--- src/rtl/array_ops_pkg.sv ---
// Shared constants and types for the array routing blocks.
// Default array geometry, the flat vector width and the route-select encoding.
package array_ops_pkg;

    localparam int DEFAULT_BIT_WIDTH  = 4;
    localparam int DEFAULT_ROWS       = 8;
    localparam int DEFAULT_COLS       = 8;
    localparam int DEFAULT_FLAT_WIDTH = DEFAULT_ROWS * DEFAULT_COLS * DEFAULT_BIT_WIDTH;

    // Width of the optional per-port drain counters.
    localparam int COUNT_WIDTH = 32;

    // Index of each output slot; matches the value of the condition input.
    typedef enum logic {
        ROUTE_FALSE = 1'b0,
        ROUTE_TRUE  = 1'b1
    } route_e;

    // Flat vector width for an arbitrary array geometry.
    function automatic int flat_width(input int bit_width, input int rows, input int cols);
        return rows * cols * bit_width;
    endfunction

endpackage

--- src/rtl/array_hold_slot.sv ---
// One-entry holding register for a flat array with a valid flag.
// A load always wins over a drain, so drain+load in one cycle keeps valid high.
module array_hold_slot #(
    parameter int WIDTH = 256
) (
    input  logic             clk,
    input  logic             rst,
    input  logic             load,
    input  logic             drain,
    input  logic [WIDTH-1:0] data_in,
    output logic             valid,
    output logic [WIDTH-1:0] data_out
);

    logic             valid_q;
    logic             valid_d;
    logic [WIDTH-1:0] data_q;
    logic [WIDTH-1:0] data_d;

    // Next-state: load replaces contents; a drain without load empties the slot.
    always_comb begin
        valid_d = valid_q;
        data_d  = data_q;
        if (load) begin
            valid_d = 1'b1;
            data_d  = data_in;
        end else if (valid_q && drain) begin
            valid_d = 1'b0;
        end
    end

    // Slot registers; reset empties the slot and zeroes the held data.
    always_ff @(posedge clk or posedge rst) begin
        if (rst) begin
            valid_q <= 1'b0;
            data_q  <= '0;
        end else begin
            valid_q <= valid_d;
            data_q  <= data_d;
        end
    end

    assign valid    = valid_q;
    assign data_out = data_q;

endmodule

--- src/rtl/convert_1d_to_3d_array.sv ---
// Restores a [ROWS][COLS] array of BIT_WIDTH elements from a flat vector.
// Uses the same element placement as convert_3d_to_1d_array.
module convert_1d_to_3d_array #(
    parameter int BIT_WIDTH = 4,
    parameter int ROWS      = 8,
    parameter int COLS      = 8
) (
    input  logic [ROWS*COLS*BIT_WIDTH-1:0] in_flat,
    output logic [BIT_WIDTH-1:0]           out_array [ROWS-1:0][COLS-1:0]
);

    generate
        for (genvar gi = 0; gi < ROWS; gi++) begin : g_row
            for (genvar gj = 0; gj < COLS; gj++) begin : g_col
                assign out_array[gi][gj] = in_flat[(gi*COLS + gj)*BIT_WIDTH +: BIT_WIDTH];
            end
        end
    endgenerate

endmodule

--- src/rtl/convert_3d_to_1d_array.sv ---
// Packs a [ROWS][COLS] array of BIT_WIDTH elements into one flat vector.
// Element [r][c] lands at bit offset (r*COLS + c)*BIT_WIDTH.
module convert_3d_to_1d_array #(
    parameter int BIT_WIDTH = 4,
    parameter int ROWS      = 8,
    parameter int COLS      = 8
) (
    input  logic [BIT_WIDTH-1:0]           in_array [ROWS-1:0][COLS-1:0],
    output logic [ROWS*COLS*BIT_WIDTH-1:0] out_flat
);

    generate
        for (genvar gi = 0; gi < ROWS; gi++) begin : g_row
            for (genvar gj = 0; gj < COLS; gj++) begin : g_col
                assign out_flat[(gi*COLS + gj)*BIT_WIDTH +: BIT_WIDTH] = in_array[gi][gj];
            end
        end
    endgenerate

endmodule

--- src/rtl/demux_3d_array.sv ---
// Routes a 2-D array of elements to one of two registered outputs by condition.
// Each output owns a one-entry slot with valid/ready handshake.
// Optional feature: define DEMUX_3D_ARRAY_COUNT_EN to add 32-bit drain counters
// count_true / count_false.
module demux_3d_array
    import array_ops_pkg::*;
#(
    parameter int BIT_WIDTH = DEFAULT_BIT_WIDTH,
    parameter int ROWS      = DEFAULT_ROWS,
    parameter int COLS      = DEFAULT_COLS
) (
    input  logic                 clk,
    input  logic                 rst,
    input  logic                 in_valid,
    output logic                 in_ready,
    input  logic                 condition,
    input  logic [BIT_WIDTH-1:0] in [ROWS-1:0][COLS-1:0],
    output logic                 out_true_valid,
    output logic                 out_false_valid,
    input  logic                 out_true_ready,
    input  logic                 out_false_ready,
    output logic [BIT_WIDTH-1:0] out_true [ROWS-1:0][COLS-1:0],
    output logic [BIT_WIDTH-1:0] out_false [ROWS-1:0][COLS-1:0]
`ifdef DEMUX_3D_ARRAY_COUNT_EN
    ,
    output logic [COUNT_WIDTH-1:0] count_true,
    output logic [COUNT_WIDTH-1:0] count_false
`endif
);

    localparam int FLAT_W = flat_width(BIT_WIDTH, ROWS, COLS);

    route_e              route;
    logic                in_hs;
    logic [1:0]          slot_load;
    logic [1:0]          slot_ready;
    logic [1:0]          slot_valid;
    logic [FLAT_W-1:0]   in_flat;
    logic [FLAT_W-1:0]   slot_data [2];

    assign route = route_e'(condition);

    // Accept when the selected slot is empty or is being drained this cycle.
    // Held low during reset so no handshake is signalled in a reset cycle.
    assign in_ready = !rst && (!slot_valid[route] || slot_ready[route]);
    assign in_hs    = in_valid && in_ready;

    assign slot_ready[ROUTE_TRUE]  = out_true_ready;
    assign slot_ready[ROUTE_FALSE] = out_false_ready;

    convert_3d_to_1d_array #(
        .BIT_WIDTH (BIT_WIDTH),
        .ROWS      (ROWS),
        .COLS      (COLS)
    ) u_flatten (
        .in_array (in),
        .out_flat (in_flat)
    );

    // One holding slot per route; only the slot matching condition is loaded.
    generate
        for (genvar gi = 0; gi < 2; gi++) begin : g_slot
            assign slot_load[gi] = in_hs && (route == route_e'(gi));

            array_hold_slot #(
                .WIDTH (FLAT_W)
            ) u_slot (
                .clk      (clk),
                .rst      (rst),
                .load     (slot_load[gi]),
                .drain    (slot_ready[gi]),
                .data_in  (in_flat),
                .valid    (slot_valid[gi]),
                .data_out (slot_data[gi])
            );
        end
    endgenerate

    assign out_true_valid  = slot_valid[ROUTE_TRUE];
    assign out_false_valid = slot_valid[ROUTE_FALSE];

    convert_1d_to_3d_array #(
        .BIT_WIDTH (BIT_WIDTH),
        .ROWS      (ROWS),
        .COLS      (COLS)
    ) u_restore_true (
        .in_flat   (slot_data[ROUTE_TRUE]),
        .out_array (out_true)
    );

    convert_1d_to_3d_array #(
        .BIT_WIDTH (BIT_WIDTH),
        .ROWS      (ROWS),
        .COLS      (COLS)
    ) u_restore_false (
        .in_flat   (slot_data[ROUTE_FALSE]),
        .out_array (out_false)
    );

`ifdef DEMUX_3D_ARRAY_COUNT_EN
    logic [COUNT_WIDTH-1:0] count_true_q;
    logic [COUNT_WIDTH-1:0] count_true_d;
    logic [COUNT_WIDTH-1:0] count_false_q;
    logic [COUNT_WIDTH-1:0] count_false_d;

    // Count completed output handshakes; natural wrap at the counter width.
    always_comb begin
        count_true_d  = count_true_q  + COUNT_WIDTH'(out_true_valid  && out_true_ready);
        count_false_d = count_false_q + COUNT_WIDTH'(out_false_valid && out_false_ready);
    end

    // Counter registers, cleared by reset.
    always_ff @(posedge clk or posedge rst) begin
        if (rst) begin
            count_true_q  <= '0;
            count_false_q <= '0;
        end else begin
            count_true_q  <= count_true_d;
            count_false_q <= count_false_d;
        end
    end

    assign count_true  = count_true_q;
    assign count_false = count_false_q;
`endif

endmodule

--- config.mk ---
export PLATFORM = ihp-sg13g2
export DESIGN_NAME = demux_3d_array
export DESIGN_NICKNAME = d
export VERILOG_FILES = /design/src/rtl/array_ops_pkg.sv /design/src/rtl/array_hold_slot.sv /design/src/rtl/convert_1d_to_3d_array.sv /design/src/rtl/convert_3d_to_1d_array.sv /design/src/rtl/demux_3d_array.sv
export SDC_FILE = /design/constraint.sdc
export NUM_CORES = 1
export LEC_CHECK = 0
export CORE_MARGIN = 24
export CORE_UTILIZATION = 50
export CTS_CLUSTER_DIAMETER = 100
export CTS_CLUSTER_SIZE = 4
export DETAILED_ROUTE_END_ITERATION = 12
export DONT_BUFFER_PORTS = 1
export GPL_ROUTABILITY_DRIVEN = 0
export HOLD_SLACK_MARGIN = 0.05
export PLACE_DENSITY = 0.81
export RECOVER_POWER = 50
export SKIP_LAST_GASP = 1
export SYNTH_ARGS = -nofsm -noshare
export SYNTH_HDL_FRONTEND = slang
export SYNTH_SLANG_ARGS = --single-unit
--- constraint.sdc ---
create_clock -name clk -period 9.6 [get_ports clk]
set_clock_uncertainty 0.2 [all_clocks]
set_input_delay 0.48 -clock clk [delete_from_list [all_inputs] [get_ports clk]]
set_output_delay 0.48 -clock clk [all_outputs]
set_load 0.02 [all_outputs]
* Word-level counts from Yosys, hierarchy flattened *
Cells that the tools add are included.

cells by class
  magnitude comparators = 1
  reduce and logical (&&, ||, !) cells = 11
  mux-type cells = 8
  bitwise logic cells = 1

operators by type and width
  kind                                                         count
  two-way mux 1 bit                                            8
  logical AND 1 bit                                            6
  nonzero test 2 bit                                           2
  zero test 1 bit                                              2
  less-than comparator 1 x 2 -> 1 bit (second input constant)  1
  logical OR 1 bit                                             1
  inverter 1 bit                                               1

storage, ports and cells
  word-level logic and storage cells = 25
  register bits after elaboration = 514

* Longest topological paths before layout *
  depth after elaboration = 8
  depth in mapped cells = 6
  gate-level depth less buffers = 3

* Cells and area by module *
A second synthesis with hierarchy kept.

unflattened totals
  cells, all modules = 1866
  area total of the unflattened synthesis = 42723.7 µm²

by module, submodules not included
  module                  cells each  times used  area an instance (µm²)
  array_hold_slot         545         2           18530.5
  convert_1d_to_3d_array  256         2           1857.9
  convert_3d_to_1d_array  256         1           1857.9
  demux_3d_array          8           1           88.9

* Worst setup path before layout *
OpenSTA, ideal clock, no wires.

  path kind = input port to output port
  start = input port out_true_ready
  end = output port in_ready
  arrival time = 0.829 ns
  data required time = 8.920 ns
  stages on the path = 3
  setup slack = 8.091 ns
  path through = nand2b_1 -> nor2_1 -> nor3_1

between the ends
  cells in the longest elaborated chain, start to end = 4

RTL lines
  what                                                  line                  RTL
  start, declared                                       demux_3d_array.sv:20  input logic out_true_ready,
  two-way mux 1 bit (not written as such) (2 in a row)  demux_3d_array.sv:45  assign in_ready = !rst && (!slot_valid[route] || slot_ready[route]);
  logical OR 1 bit                                      demux_3d_array.sv:45
  logical AND 1 bit                                     demux_3d_array.sv:45
  end, declared                                         demux_3d_array.sv:15  output logic in_ready,

Every way passes these cells. The select of a mux whose other input is x is not followed.

* Final worst setup path *
  start = input port rst
  end = register g_slot[1].u_slot.data_q[132]

between the ends
  cells in the longest elaborated chain, start to end = 4

RTL lines
  what                              line                   RTL
  start, declared                   demux_3d_array.sv:13   input logic rst,
  zero test 1 bit (no source line)  n/a
  logical AND 1 bit                 demux_3d_array.sv:45
  logical AND 1 bit                 demux_3d_array.sv:46   assign in_hs = in_valid && in_ready;
  logical AND 1 bit                 demux_3d_array.sv:63   assign slot_load[gi] = in_hs && (route == route_e'(gi));
  end signal, assigned              array_hold_slot.sv:39  data_q <= data_d;
  end, declared                     array_hold_slot.sv:17  logic [WIDTH-1:0] data_q;

Every way passes these cells.
A chain may end at the register's enable or synchronous reset.

==> summary.md <==
| Metric | Value |
|---|---|
| Slew Limit Fails | 0 |
| Sequential fraction of the synthesis area | 69.1% |
| Hold Violations, Final | 0 |
| Die height | 318 µm |
| Initial Util | 51.1% |
| Area contributors post-synth | dfrbpq_1 69%, mux2_1 25%, buf_16 3.1% |
| Grt ovf | 0 |
| Taps Inserted | 0 |
| Final HPWL DP | just over 70000 µm |
| Setup ws final | 6.32 ns |
| FF+latch count, synth | approximately 500 |
| Total nets after synthesis | about 1400 |
| Crit path required time | between 9 and 10 ns |
| Slew HR | between 80 and 90% |
| Run status | finished, violations left |
| CP arrival | between 3 and 4 ns |
| Sequential cell area | approximately 25000 µm² |
| Pwr/cell area | between 150 and 200 nW/µm² |
| Wire per inst | between 60 and 70 µm |
| Commonest non-fill, non-tap cell in the layout | dfrbpq_1 |
| NumNets Final | 1903 |
| Fin area | roughly 47000 µm² |
| Final WL | 109000 µm |
| Synth Instances | 1097 |
| Initial DRC count | ~1100 |
| Post-route ant nets | 0 |
| Yosys top cell by area | dfrbpq_1 |
| Crit path max-delay cell type | dlygate4sd3_1 |
| Critical path launch point type | input pin |
| Initial antenna violation count | 3 |
| RSZ-0062 raised after global routing | false |
| CTS sink cnt | ~500 |
| Minimum hold slack | about 0.19 ns |
| Crit-path cells | dlygate4sd3_1 > nor2b_1 > dlygate4sd3_1 > nand3_1 > buf_1 > buf_1 > buf_1 > buf_1 > buf_1 > buf_1 > mux2_1 |
| VDD IR max | around 4.1 mV |
| IO Pins | around 780 |
| Setup TNS | 0 ns |
| Multi-input logic area | around 9400 µm² |
| Pleak | 2110 nW |
| Placed inst area | around 36000 µm² |
| Crit path kind | in2reg |
| Syn Area/Cell | roughly 33 µm² |
| Synth unique cells | 14 |
| All-Layer GR Usage | roughly 14% |
| First-pass GRT wire length | roughly 150000 µm |
| Commonest non-fill, non-tap cells in the layout | 514 x dfrbpq_1, 512 x mux2_1, 262 x dlygate4sd3_1, 160 x buf_1, 146 x buf_16 |
| Max-cap violations | 0 |
| Share of the synthesized area in the top cell type | 69.1% |
| CTS clk-pin slew, worst paths | approximately 0.02 ns |
| Worst-Margin Slew | roughly 0.46 ns |
| Synthesis-to-finish area growth | 30.2% |
| Width of the die | about 320 µm |
| Fin crit period | about 3.3 ns |
| TritonCTS clock tree | done |
| DRC viols | 0 |
| Setup WS pre-CTS | 6.73 ns |
| Hold/Removal Path Class | reg2reg |
| Crit path largest cell delay | 0.44 ns |
| Final worst path period share | about 34% |
| Die area | between 100000 and 150000 µm² |
| Fill count | between 2000 and 2500 |
| CP Max Fanout | 8 |
| Drt pass-1 iters | 5 |
| Root buf cell | buf_8 |
| Peak Freq | 0.305 GHz |
| Core Util, Final | 66.5% |
| Failing checks | fanout limit |
| DR vias | approximately 13000 |
| Synthesized area | 36400 µm² |
| Vias per Instance | 7.93 |
| # setup viols final | 0 |
| CP Capture Type | register |
| Share of cells above drive strength 1 | a little over a tenth |
| Max clock buf depth | 4 |
| Worst skew pair latency | about 0.5 ns |
| Cell Rows | 70 |
| TritonCTS Buffers | 178 |
| Clock H-tree levels | 5 |
| Max-fanout violation count | 1 |
| Crit-path most repeated cell | buf_1 |
| I/O Buffers | 0 |
| Vias in the first global route | around 13000 |
| Largest net degree at the start of global routing | 17 |
| Synth Warn # | 1 |
| Core Area | about 70000 µm² |
-- per-stage QoR --
stage               power [mW]  cells
finish                    7.89   1645
global route              8.04   1645
CTS                       7.78   1642
detailed placement        4.34   1199
global placement          4.32   1199
floorplan                 4.23   1097
-- Yosys cell counts (all sizes together) --
master / instances
nor3: 1
nor2b: 1
inv: 2
and3: 1
nor2: 2
nand3: 2
nand2: 2
buf: 58
dfrbpq: 514
nand2b: 2
mux2: 512
-- worst paths after layout --
check                      slack [ns]                             end  cells past startpoint                    startpoint
min reg2reg                      0.19    g_slot[0].u_slot.data_out[2]                      1  g_slot[0].u_slot.data_out[2]
max in group asynchronous        6.68  g_slot[1].u_slot.data_out[105]                     11                           rst
min in group asynchronous        0.53  g_slot[0].u_slot.data_out[216]                      2                           rst
max reg2reg                      6.77  g_slot[1].u_slot.data_out[132]                      9        g_slot[1].u_slot.valid
max                              6.32  g_slot[1].u_slot.data_out[132]                     11                           rst
min                              0.19    g_slot[0].u_slot.data_out[2]                      1  g_slot[0].u_slot.data_out[2]
-- critical path, delay by kind of cell --
| family | cells | cell delay (ns) |
|---|---|---|
| muxes | 1 | 0.22 |
| and+or+nand+nor | 2 | 0.25 |
| buffers and inverters | 8 | 2.48 |
-- layer usage --
layer   wire (µm)  track usage, %  share of wire (%)
Metal5        250           0.148               0.23
Metal2      58900            35.3                 54
Metal4       5800            1.25                5.3
Metal3      43700            19.2                 40
-- where the power goes --
part           switching [mW]  internal, mW
clock network           0.945          2.45
registers               0.589          3.44
logic                   0.172         0.284
total                    1.71          6.18
-- kinds of logic after synthesis --
group / after synthesis / share of synthesized area (%)
buffers and inverters: 60 / 5.13
DFF: 514 / 69.1
and+or+nand+nor: 11 / 0.289
muxes: 512 / 25.5
-- registers in the layout, summed over array words and instances (netlist names) --
name / count
g_slot.u_slot.data_out: 512
g_slot.u_slot.valid: 2
-- final cells by class --
type	count	share of cell area, %
antenna	3	0.0344
multi-input combinational	523	19.8
clock inverter	2	0.0229
sequential	514	53.1
inverter	2	0.0229
timing repair buffer	422	11.5
clock buffer	179	15.6
-- what timing repair did --
item | in CTS | in global routing
hold buffers | 262 | 0
resized for setup | 0 | 0
endpoints found under the hold margin | 517 | 0
setup buffers | 0 | 0
Power figures use the tool's default switching activity.
